## src/rtl/vector_serializer.sv

```systemverilog
// vector_serializer
//   Captures a parallel vector from the vector adder CAPTURE_DELAY cycles
//   after a start strobe, then streams its elements out one at a time over
//   a valid/ready handshake.
//
// Configuration macro: VECTOR_SERIALIZER_RELU_EN
//   When defined, elements with the sign bit set are presented as zero on
//   out_data. The buffer contents, handshake timing, out_last and out_idx
//   are unaffected.
//
// Ports
//   clk        in   rising-edge clock
//   reset      in   synchronous active-high reset
//   start      in   strobe: adder inputs for a new vector applied this cycle
//   In_vec     in   DATA_WIDTH x [0:LENGTH-1] parallel vector from the adder
//   out_data   out  current element (0 when out_valid is low)
//   out_valid  out  out_data holds a valid element
//   out_ready  in   downstream accepts when out_valid && out_ready
//   out_last   out  high with out_valid on element LENGTH-1
//   out_idx    out  index of the current element
//   busy       out  high whenever not IDLE
//   overrun    out  sticky: start seen while busy
module vector_serializer #(
    parameter int unsigned DATA_WIDTH    = 16,
    parameter int unsigned LENGTH        = 4,
    parameter int unsigned CAPTURE_DELAY = 2
) (
    input  logic                        clk,
    input  logic                        reset,
    input  logic                        start,
    input  logic [DATA_WIDTH-1:0]       In_vec [0:LENGTH-1],
    output logic [DATA_WIDTH-1:0]       out_data,
    output logic                        out_valid,
    input  logic                        out_ready,
    output logic                        out_last,
    output logic [$clog2(LENGTH)-1:0]   out_idx,
    output logic                        busy,
    output logic                        overrun
);

    localparam int unsigned IDX_W = $clog2(LENGTH);
    localparam int unsigned CNT_W = (CAPTURE_DELAY > 0) ? $clog2(CAPTURE_DELAY + 1) : 1;
    localparam logic [IDX_W-1:0] LAST_IDX = IDX_W'(LENGTH - 1);

    typedef enum logic [1:0] {
        S_IDLE,
        S_WAIT,
        S_STREAM
    } state_e;

    state_e                  state_q, state_d;
    logic [CNT_W-1:0]        cnt_q, cnt_d;
    logic [IDX_W-1:0]        idx_q, idx_d;
    logic                    overrun_q, overrun_d;
    logic [DATA_WIDTH-1:0]   buf_q [0:LENGTH-1];
    logic [DATA_WIDTH-1:0]   buf_d [0:LENGTH-1];
    logic [DATA_WIDTH-1:0]   elem;

    always_comb begin
        state_d   = state_q;
        cnt_d     = cnt_q;
        idx_d     = idx_q;
        overrun_d = overrun_q;
        buf_d     = buf_q;

        case (state_q)
            S_IDLE: begin
                if (start) begin
                    if (CAPTURE_DELAY == 0) begin
                        // Zero delay: the adder output is already valid now.
                        buf_d   = In_vec;
                        idx_d   = '0;
                        state_d = S_STREAM;
                    end else begin
                        cnt_d   = CNT_W'(CAPTURE_DELAY);
                        state_d = S_WAIT;
                    end
                end
            end

            S_WAIT: begin
                if (start) begin
                    overrun_d = 1'b1;
                end
                cnt_d = cnt_q - CNT_W'(1);
                // Capture on the edge where the counter reaches zero.
                if (cnt_q == CNT_W'(1)) begin
                    buf_d   = In_vec;
                    idx_d   = '0;
                    state_d = S_STREAM;
                end
            end

            S_STREAM: begin
                // A start here, including on the final handshake, is dropped.
                if (start) begin
                    overrun_d = 1'b1;
                end
                if (out_ready) begin
                    if (idx_q == LAST_IDX) begin
                        idx_d   = '0;
                        state_d = S_IDLE;
                    end else begin
                        idx_d = idx_q + IDX_W'(1);
                    end
                end
            end

            default: begin
                state_d = S_IDLE;
            end
        endcase
    end

    always_ff @(posedge clk) begin
        if (reset) begin
            state_q   <= S_IDLE;
            cnt_q     <= '0;
            idx_q     <= '0;
            overrun_q <= 1'b0;
            for (int unsigned i = 0; i < LENGTH; i++) begin
                buf_q[i] <= '0;
            end
        end else begin
            state_q   <= state_d;
            cnt_q     <= cnt_d;
            idx_q     <= idx_d;
            overrun_q <= overrun_d;
            buf_q     <= buf_d;
        end
    end

    assign elem      = buf_q[idx_q];
    assign out_valid = (state_q == S_STREAM);
    assign busy      = (state_q != S_IDLE);
    assign out_idx   = idx_q;
    assign out_last  = out_valid && (idx_q == LAST_IDX);
    assign overrun   = overrun_q;

`ifdef VECTOR_SERIALIZER_RELU_EN
    assign out_data = (out_valid && !elem[DATA_WIDTH-1]) ? elem : '0;
`else
    assign out_data = out_valid ? elem : '0;
`endif

endmodule

```

## config.mk

```make
export PLATFORM = ihp-sg13g2
export DESIGN_NAME = vector_serializer
export DESIGN_NICKNAME = d
export VERILOG_FILES = /design/src/rtl/vector_serializer.sv
export SDC_FILE = /design/constraint.sdc
export NUM_CORES = 1
export LEC_CHECK = 0
export ABC_AREA = 1
export BUFFER_PORTS_ARGS = -buffer_cell sg13g2_buf_2
export CORE_MARGIN = 30
export CORE_UTILIZATION = 45
export DETAILED_ROUTE_END_ITERATION = 10
export PLACE_DENSITY = 0.77
export SETUP_SLACK_MARGIN = 0.5
export SLEW_MARGIN = 20
export SYNTH_ARGS = -nofsm -noshare
export SYNTH_HDL_FRONTEND = slang
export SYNTH_SLANG_ARGS = --single-unit
```

## constraint.sdc

```tcl
create_clock -name clk -period 1.41 [get_ports clk]
set_clock_uncertainty 0.2 [all_clocks]
set_input_delay 0.141 -clock clk [delete_from_list [all_inputs] [get_ports clk]]
set_output_delay 0.141 -clock clk [all_outputs]
set_load 0.005 [all_outputs]
```

==> flow_summary.json, run 1 <==
{
  "dieArea_um2": 32230,
  "post_synth_main_area_contributors": "dfrbpq_1 54%, a21oi_1 9.5%, o21ai_1 9.3%",
  "clk_pin_slew_ns": 0.04,
  "hp-class": "input pin to flop",
  "ys.warnings.count": 1,
  "crit_type": "flop to primary output",
  "cts_made_buffers": 17,
  "clk_latency_ns": 0.34,
  "wl_metal4_um": 2669,
  "dieHeight_um": 179.5,
  "slew-limit-headroom_pct": 91.34,
  "antenna_found_initial": 0,
  "tns_ns": -2.589,
  "yosys_most_used_dff": "dfrbpq_1",
  "synth_common_cells": "71 x dfrbpq_1, 70 x inv_1, 67 x a21oi_1",
  "ant_nets": 0,
  "r2r-start": "out_idx[0]",
  "syn_inst": 426,
  "cts_tree": "built",
  "cts.sinks": 71,
  "root_buffer": "buf_4",
  "holdCritStartpoint": "reset",
  "clockBufferDepth": 2,
  "htreeDepth": 4,
  "preCtsSetupSlack_ns": 0.1143,
  "grt_pass1_vias": 4297,
  "grt_pass1_wl_um": 30750,
  "gp_congestion": 0.5223,
  "holdPathEnd": "buf_q[6]",
  "initial_core_util_pct": 46.10,
  "detail_route.wirelength_um": 23640,
  "hold_violations": 0,
  "setup_viol": 18,
  "worstPathRequired_ns": 1.07,
  "start_kind": "flop",
  "crit_family": "buffers and inverters",
  "status": "finished with violations",
  "n_fill_cell": 410,
  "avgSynthCellArea_um2": 15.09,
  "r2r-end": "state_q[1]",
  "core_um2": 13950,
  "ys_seq_area_share_pct": 54.09,
  "total_power_mw": 6.498,
  "cts_hold_buf": 67,
  "grt_usage_pct": 8.699,
  "tightest_slew_ns": 0.2171,
  "first_iter_violations": 421,
  "viasPerCell": 6.075,
  "cpMostUsedCell": "buf_2",
  "cpPeakStageDelay_ns": 0.25,
  "cp_num_buf_inv": 5,
  "wl_metal2_um": 11630,
  "grt_max_degree": 17,
  "netlist.area_leader.share_pct": 54.09,
  "std_cell_rows": 31,
  "violations": "fanout limit, setup timing",
  "min_period_over_period_pct": 116.0,
  "fmax_mhz": 611.4,
  "crit_chain": "buf_8 > nand2_2 > inv_4 > buf_1 > buf_2 > a221oi_1 > nor2_1 > buf_2",
  "p_per_area_nw_per_um2": 566.1,
  "overflow": 0,
  "setup_ws_ns": -0.2256,
  "slowest_stage": "dfrbpq_2",
  "syn_area_um2": 6430,
  "clockPowerShare_pct": 24.4,
  "slew_viol_final": 0,
  "reg2reg_slack_ns": 0,
  "io_buffers": 89,
  "r2r_cells": 10,
  "drv_fanout": 1,
  "dr.pass1.iters": 5,
  "sw_frac_of_total_pct": 25.29,
  "areaGrowthSynthToFinish_pct": 78.53,
  "wl_metal3_um": 9318,
  "synth_most_common_cell": "dfrbpq_1",
  "synth_top_area_cell": "dfrbpq_1",
  "routedWlPerCell_um": 31.73,
  "antenna_cells": 0,
  "p_comb_share_pct": 27.2,
  "synth_cell_types": 20,
  "post-route-min-period_ns": 1.636,
  "ios": 90,
  "nNetsFinal": 800,
  "p_int_mw": 4.855,
  "synth_seq_cells": 71,
  "path_max_fanout": 4,
  "tap_cells": 0,
  "worstPathArrival_ns": 1.29,
  "power_leakage_nw": 300.0,
  "ir_drop_uv": 7076,
  "drive_gt1_share_pct": 34.23,
  "drcViolationCount": 0,
  "vias": 4526,
  "p_sw_mw": 1.643,
  "hold_path_depth": 5,
  "critPathCaptureType": "primary output",
  "rsz0062_at_grt": "yes",
  "dpl.hpwl_um": 12240,
  "pwr-share-seq_pct": 48.3,
  "holdWs_ns": 0.001021,
  "die_x_um": 179.5,
  "drv_cap": 0
}
[timing repair]
action | 4_1_cts | 5_1_grt
pin swaps | 37 | 35
setup buffers | 29 | 7
resized for setup | 174 | 32
setup endpoints to repair | 93 | 93
hold endpoints to repair | 71 | 2
[cells by family (layout without fill, tap and decap cells)]
kind of cell           after synthesis  after routing  share of synthesized area [%]
AO/OA/AOI/OAI                      149            149                          22.38
buffers and inverters              103            352                          10.86
flip-flops                          71             71                          54.09
other                                1             71                         0.1129
AND/OR/NAND/NOR                    102            102                          12.56
[per-layer routing]
metal | track usage [%] | share of wire [%] | up-vias
Metal1 | - | - | 2018
Metal2 | 23.21 | 49 | 2175
Metal5 | 0 | 0.068 | -
Metal4 | 0.6063 | 11 | 4
Metal3 | 12.31 | 39 | 329
[power groups by stage]
stage	logic [mW]	registers, mW	clock network [mW]
2_1_floorplan	0.577	3.11	0
3_3_place_gp	0.783	3.14	0
3_5_place_dp	0.812	3.15	0
4_1_cts	1.45	3.12	1.53
5_1_grt	1.86	3.15	1.66
6_report	1.77	3.14	1.59
[flip-flops by register name (all words and copies together), names as in the netlist]
register and count:
buf_q 64, cnt_q 2, out_idx 2, state_q 2, overrun 1
[worst max path at each step]
| stage | slack (ns) | cells past startpoint | start | endpoint |
|---|---|---|---|---|
| global placement | 0.13 | 6 | out_idx[0] | out_data[4] |
| floorplan | 0.40 | 7 | state_q[0] | buf_q[0] |
| detailed placement | 0.11 | 6 | out_idx[0] | out_data[4] |
| global route | -0.30 | 8 | out_idx[0] | out_data[3] |
| CTS | -0.06 | 7 | out_idx[0] | out_data[9] |
| finish | -0.23 | 8 | out_idx[0] | out_data[3] |
[cells in the final DEF (no fill, tap or decap), types with 16 or more instances in the layout]
master | synthesis | routed
buf_16 | 0 | 28
inv_1 | 70 | 76
buf_1 | 12 | 36
buf_8 | 1 | 33
a221oi_1 | 16 | 16
o21ai_1 | 66 | 66
dfrbpq_1 | 71 | 66
nor3_2 | 0 | 17
nor2_2 | 2 | 37
a21oi_1 | 67 | 55
nor2_1 | 62 | 27
dlygate4sd3_1 | 0 | 67
buf_2 | 10 | 99
tiehi | 1 | 71
[worst min-delay path, cell delays in order]
cell	delay, ns
buf_2	0.06
inv_1	0.09
buf_1	0.14
o21ai_1	0.05
a21oi_1	0.03
[final cells by class]
class                           instances  area (um^2)  share of cell area (%)
Timing Repair Buffer                  246         3954                   34.44
Sequential cell                        71         3487                   30.38
Multi-Input combinational cell        251         2591                   22.57
Tie cell                               71        515.3                   4.489
Inverter                               74        448.2                   3.904
Clock buffer                           23        435.5                   3.793
Clock inverter                          9        48.99                  0.4267
[metrics by stage]
stage / utilization (%) / instances / area (um^2)
detailed placement: 56.83 / 610 / 7927
CTS: 80.11 / 738 / 11170
finish: 82.30 / 745 / 11480
global route: 82.30 / 745 / 11480
floorplan: - / 496 / 7067
global placement: 56.83 / 610 / 7927
(Power assumes the default switching activity.)
==> run 2, diff against run 1 <==
Settings changed: GPL_ROUTABILITY_DRIVEN from default to 0, SETUP_SLACK_MARGIN 0.5 to 0.4.
==> run 2 against run 1 <==
Net effect:
- the flow still finishes with violations (fanout limit, setup timing)
- design area grew 0.58%
- register-to-register slack gained 0.02 ns
- largest cell class unchanged
- critical path type unchanged
- final cell count grew 1.1%
- global-route usage grew 0.11 points
- critical path depth shrank 1
==> flow_summary.json, run 2 (synthesis gave the netlist of run 1 again) <==
{
  "status": "finished with violations",
  "violations": "fanout limit, setup timing",
  "start_kind": "flop",
  "critPathCaptureType": "primary output",
  "antenna_found_initial": 0,
  "fmax_mhz": 610.4,
  "worstPathArrival_ns": 1.30,
  "place_inst": 611,
  "path_max_fanout": 7,
  "cts.sinks": 71,
  "dr.pass1.iters": 5,
  "tightest_slew_ns": 0.2507,
  "setup_viol": 16,
  "power_leakage_nw": 296.5,
  "drv_fanout": 1,
  "crit_type": "flop to primary output",
  "root_buffer": "buf_4",
  "slew_viol_final": 0,
  "drcViolationCount": 0,
  "worstSetupStartpoint": "out_idx[0]",
  "slew-limit-headroom_pct": 90.00,
  "io_buffers": 89,
  "antenna_cells": 0,
  "overflow": 0,
  "drive_gt1_share_pct": 35.46,
  "hold_violations": 0,
  "dieArea_um2": 32230,
  "vias": 4669,
  "largest_register_ffs": 64,
  "dpl.hpwl_um": 12670,
  "hp-class": "flop to flop",
  "p_per_area_nw_per_um2": 560.6,
  "std_cell_rows": 31,
  "hold_path_depth": 2,
  "dieHeight_um": 179.5,
  "final_common_cell": "buf_2",
  "min_period_over_period_pct": 116.2,
  "grt_usage_pct": 8.813,
  "finalNonFillerCells": 753,
  "clk_latency_ns": 0.34,
  "drv_cap": 0,
  "wl_metal3_um": 9634,
  "first_iter_violations": 466,
  "r2r_cells": 8,
  "r2r-end": "buf_q[16]",
  "initial_core_util_pct": 46.10,
  "tns_ns": -2.382,
  "ant_nets": 0,
  "grt_pass1_wl_um": 31180,
  "total_power_mw": 6.473,
  "grt_max_degree": 17,
  "areaGrowthSynthToFinish_pct": 79.57,
  "r2r-start": "cnt_q[0]",
  "die_x_um": 179.5,
  "holdCritStartpoint": "buf_q[22]",
  "htreeDepth": 4,
  "final_area_um2": 11550,
  "preCtsSetupSlack_ns": 0.09883,
  "grt_pass1_vias": 4364,
  "ios": 90,
  "post-route-min-period_ns": 1.638,
  "detail_route.wirelength_um": 24760,
  "holdWs_ns": 0.09989,
  "mostFrequentLayoutCells": "106 x buf_2, 75 x inv_1, 71 x tiehi",
  "nNetsFinal": 809,
  "clk_pin_slew_ns": 0.04,
  "worstPathRequired_ns": 1.07,
  "core_um2": 13950,
  "rsz0062_at_grt": "yes",
  "setup_ws_ns": -0.2282,
  "reg2reg_slack_ns": 0.02,
  "tap_cells": 0,
  "n_fill_cell": 393,
  "holdPathEnd": "buf_q[22]",
  "routedWlPerCell_um": 32.88,
  "wl_metal2_um": 11750,
  "clockBufferDepth": 2,
  "placed_area_um2": 7900,
  "ir_drop_uv": 7464,
  "wl_metal4_um": 3326,
  "fin_util_pct": 82.78,
  "regMostFlops": "buf_q",
  "cts_tree": "built",
  "viasPerCell": 6.201,
  "cts_made_buffers": 17
}
-- run 2: cell count changes in the layout (fill, tap and decap cells not counted), moves of 3 or more --
cell and delta:
a21oi_2 +14, nor2_1 +8, nor2_2 -8, a21oi_1 -14
buf_16 -3, buf_8 +7, buf_4 -3, buf_2 +7
-- run 2: critical path, stage by stage, from the launching register on --
cell,delay (ns)
dfrbpq_2,0.27
inv_4,0.06
buf_16,0.09
nor2_2,0.07
nor3_2,0.05
a221oi_1,0.18
nor2_1,0.13
buf_2,0.11
-- run 2: cell type report --
type	count	area (um^2)	share of cell area [%]
Timing Repair Buffer	255	4010	34.73
Sequential cell	71	3485	30.19
Multi-Input combinational cell	251	2627	22.75
Tie cell	71	515.3	4.463
Inverter	74	431.8	3.740
Clock buffer	22	428.2	3.708
Clock inverter	9	48.99	0.4243
-- run 2: how the worst max path moves through the flow --
stage / end / slack (ns) / cells past startpoint
finish: out_data[9] / -0.23 / 7
global route: out_data[9] / -0.27 / 7
CTS: out_data[1] / -0.04 / 7
detailed placement: buf_q[36] / 0.1 / 6
global placement: buf_q[35] / 0.15 / 6
floorplan: out_idx[1] / 0.39 / 6
-- run 2: routing by layer --
layer	vias to the layer above	global-route usage (%)	part of all wire, %
Metal1	2048	-	-
Metal2	2197	22.53	47
Metal3	409	12.38	39
Metal4	15	1.706	13
Metal5	-	0	0.20
-- run 2: report_power, final --
group	internal [mW]	switching [mW]
sequential	3.02	0.137
clock	0.915	0.656
combinational	0.896	0.846
-- run 2: what timing repair did --
action / in CTS / in global routing
setup endpoints to repair: 90 / 92
setup buffers: 19 / 25
hold buffers: 67 / 0
resized for setup: 163 / 65
pin swaps: 17 / 40
endpoints found under the hold margin: 71 / 0
==> run 3, diff against run 2 <==
Settings changed: ABC_CLOCK_PERIOD_IN_PS from default to 1410, BUFFER_PORTS_ARGS -buffer_cell sg13g2_buf_2 to default, CTS_BUF_LIST from default to sg13g2_buf_16, DONT_BUFFER_PORTS from default to 1, PLACE_DENSITY 0.77 to 0.7.
==> run 3 against run 2 <==
Net effect:
- the flow finishes with violations (fanout limit)
- setup slack improved by 0.24 ns
- design area fell by 3.8%
- via count fell by 19%
- sequential share of layout area rose by 1.2 points
- clock power rose by 60%
- non-clock buffer count fell by 89
- critical path type unchanged
- clock-buffer cell count fell by 5
- die area did not move
- routed wire length fell by 22%
- hold slack got worse by 0.019 ns
- global-route usage fell by 1.3 points
==> flow_summary.json, run 3 (synthesis gave the netlist of run 1 again) <==
{
  "start_kind": "flop",
  "setup_viol": 0,
  "nNetsFinal": 720,
  "r2r-start": "state_q[0]",
  "tns_ns": 0,
  "dr.pass1.iters": 4,
  "endpoint": "out_data[9]",
  "crit_chain": "buf_8 > nor2_2 > buf_8 > buf_16 > a221oi_1 > nor2_2",
  "ant_nets": 0,
  "p_comb_share_pct": 21.9,
  "die_x_um": 179.5,
  "drcViolationCount": 0,
  "finalNonFillerCells": 664,
  "ios": 90,
  "cp_num_buf_inv": 3,
  "cts_made_buffers": 17,
  "htreeDepth": 4,
  "clockBufferDepth": 2,
  "ir_drop_uv": 8718,
  "cts_tree": "built",
  "root_buffer": "buf_16",
  "tap_cells": 0,
  "path_max_fanout": 5,
  "violations": "fanout limit",
  "crit_family": "compound AO/OA/AOI/OAI gates",
  "routedWlPerCell_um": 29.02,
  "r2r-end": "buf_q[15]",
  "grt_max_degree": 17,
  "r2r_cells": 8,
  "detail_route.wirelength_um": 19270,
  "largest_register_ffs": 64,
  "post-route-min-period_ns": 1.396,
  "overflow": 0,
  "drive_gt1_share_pct": 27.41,
  "antenna_cells": 0,
  "slew-limit-headroom_pct": 89.22,
  "areaGrowthSynthToFinish_pct": 72.69,
  "min_period_over_period_pct": 98.99,
  "grt_pass1_wl_um": 26510,
  "slowest_stage": "a221oi_1",
  "worstPathRequired_ns": 1.07,
  "pwr-share-seq_pct": 43.4,
  "p_sw_mw": 1.613,
  "viasPerCell": 5.727,
  "slew_viol_final": 0,
  "final_area_um2": 11100,
  "worstPathArrival_ns": 1.05,
  "vias": 3803,
  "drv_fanout": 1,
  "hold_path_depth": 4,
  "clk_latency_ns": 0.21,
  "critPathCaptureType": "primary output",
  "place_inst": 519,
  "clk_pin_slew_ns": 0.02,
  "placed_area_um2": 7071,
  "regMostFlops": "buf_q",
  "power_leakage_nw": 318.0,
  "tightest_slew_ns": 0.2703,
  "dpl.hpwl_um": 12350,
  "n_fill_cell": 444,
  "clockPowerShare_pct": 34.7,
  "drv_cap": 0,
  "dieArea_um2": 32230,
  "sw_frac_of_total_pct": 22.28,
  "worstSetupStartpoint": "out_idx[0]",
  "reg2reg_slack_ns": 0.12,
  "cpPeakStageDelay_ns": 0.26,
  "crit_cells": 6,
  "first_iter_violations": 213,
  "cts.sinks": 71,
  "p_int_mw": 5.625,
  "antenna_found_initial": 0,
  "crit_type": "flop to primary output",
  "mostFrequentLayoutCells": "81 x inv_1, 71 x tiehi, 69 x dlygate4sd3_1",
  "initial_core_util_pct": 46.10,
  "grt_usage_pct": 7.490,
  "dieHeight_um": 179.5,
  "grt_pass1_vias": 3766,
  "rsz0062_at_grt": "yes",
  "core_um2": 13950,
  "std_cell_rows": 31,
  "setup_ws_ns": 0.01422,
  "preCtsSetupSlack_ns": 0.08725,
  "hp-class": "input pin to flop",
  "io_buffers": 0,
  "fmax_mhz": 716.4,
  "p_per_area_nw_per_um2": 651.8,
  "hold_violations": 0,
  "final_common_cell": "inv_1",
  "status": "finished with violations"
}
## run 3: final cells by class
cell class	instances	area (um^2)	share of cell area, %
Clock buffer	17	771.1	6.944
Timing Repair Buffer	166	3197	28.79
Tie cell	71	515.3	4.641
Inverter	74	426.4	3.840
Sequential cell	71	3487	31.41
Multi-Input combinational cell	251	2631	23.69
Clock inverter	14	76.20	0.6863
## run 3: per-stage QoR
stage	hold WS, ns	utilization (%)	total power, mW
CTS	0.05330	75.07	6.898
global route	0.09147	79.60	7.448
floorplan	-0.006283	-	3.676
detailed placement	-0.00009011	50.69	3.863
global placement	-0.0008142	50.69	3.830
finish	0.08063	79.60	7.238
## run 3: how the worst min path moves through the flow
stage	startpoint	end	slack [ns]
floorplan	reset	cnt_q[0]	-0.006
global placement	reset	cnt_q[0]	-0.0008
detailed placement	reset	cnt_q[0]	-0.00009
CTS	reset	buf_q[52]	0.05
global route	reset	buf_q[52]	0.09
finish	reset	buf_q[52]	0.08
## run 3: layer usage
layer	GRT usage (%)	up-vias	wire, um
Metal4	0.1128	6	860
Metal1	-	1867	-
Metal5	0	-	39
Metal2	19.18	1780	10540
Metal3	11.54	150	7823
## run 3: power groups by stage
stage                     clock network [mW]  registers (mW)  logic [mW]
final                                   2.51            3.14        1.59
after global routing                    2.60            3.16        1.69
after CTS                               2.50            3.13        1.27
after detailed placement                   0            3.15       0.710
after global placement                     0            3.14       0.686
after floorplan                            0            3.11       0.563
## run 3: tightest hold or removal path, stage by stage
cell and delay [ns]:
inv_1 0.11, buf_1 0.13, o21ai_1 0.05, a21oi_1 0.03
## run 3: what timing repair did
action / CTS / global route
pin swaps: 45 / 48
setup buffers: 30 / 15
gates resized for setup: 148 / 79
endpoints found under the setup margin: 87 / 90
hold buffers: 69 / 0
hold endpoints to repair: 71 / 0
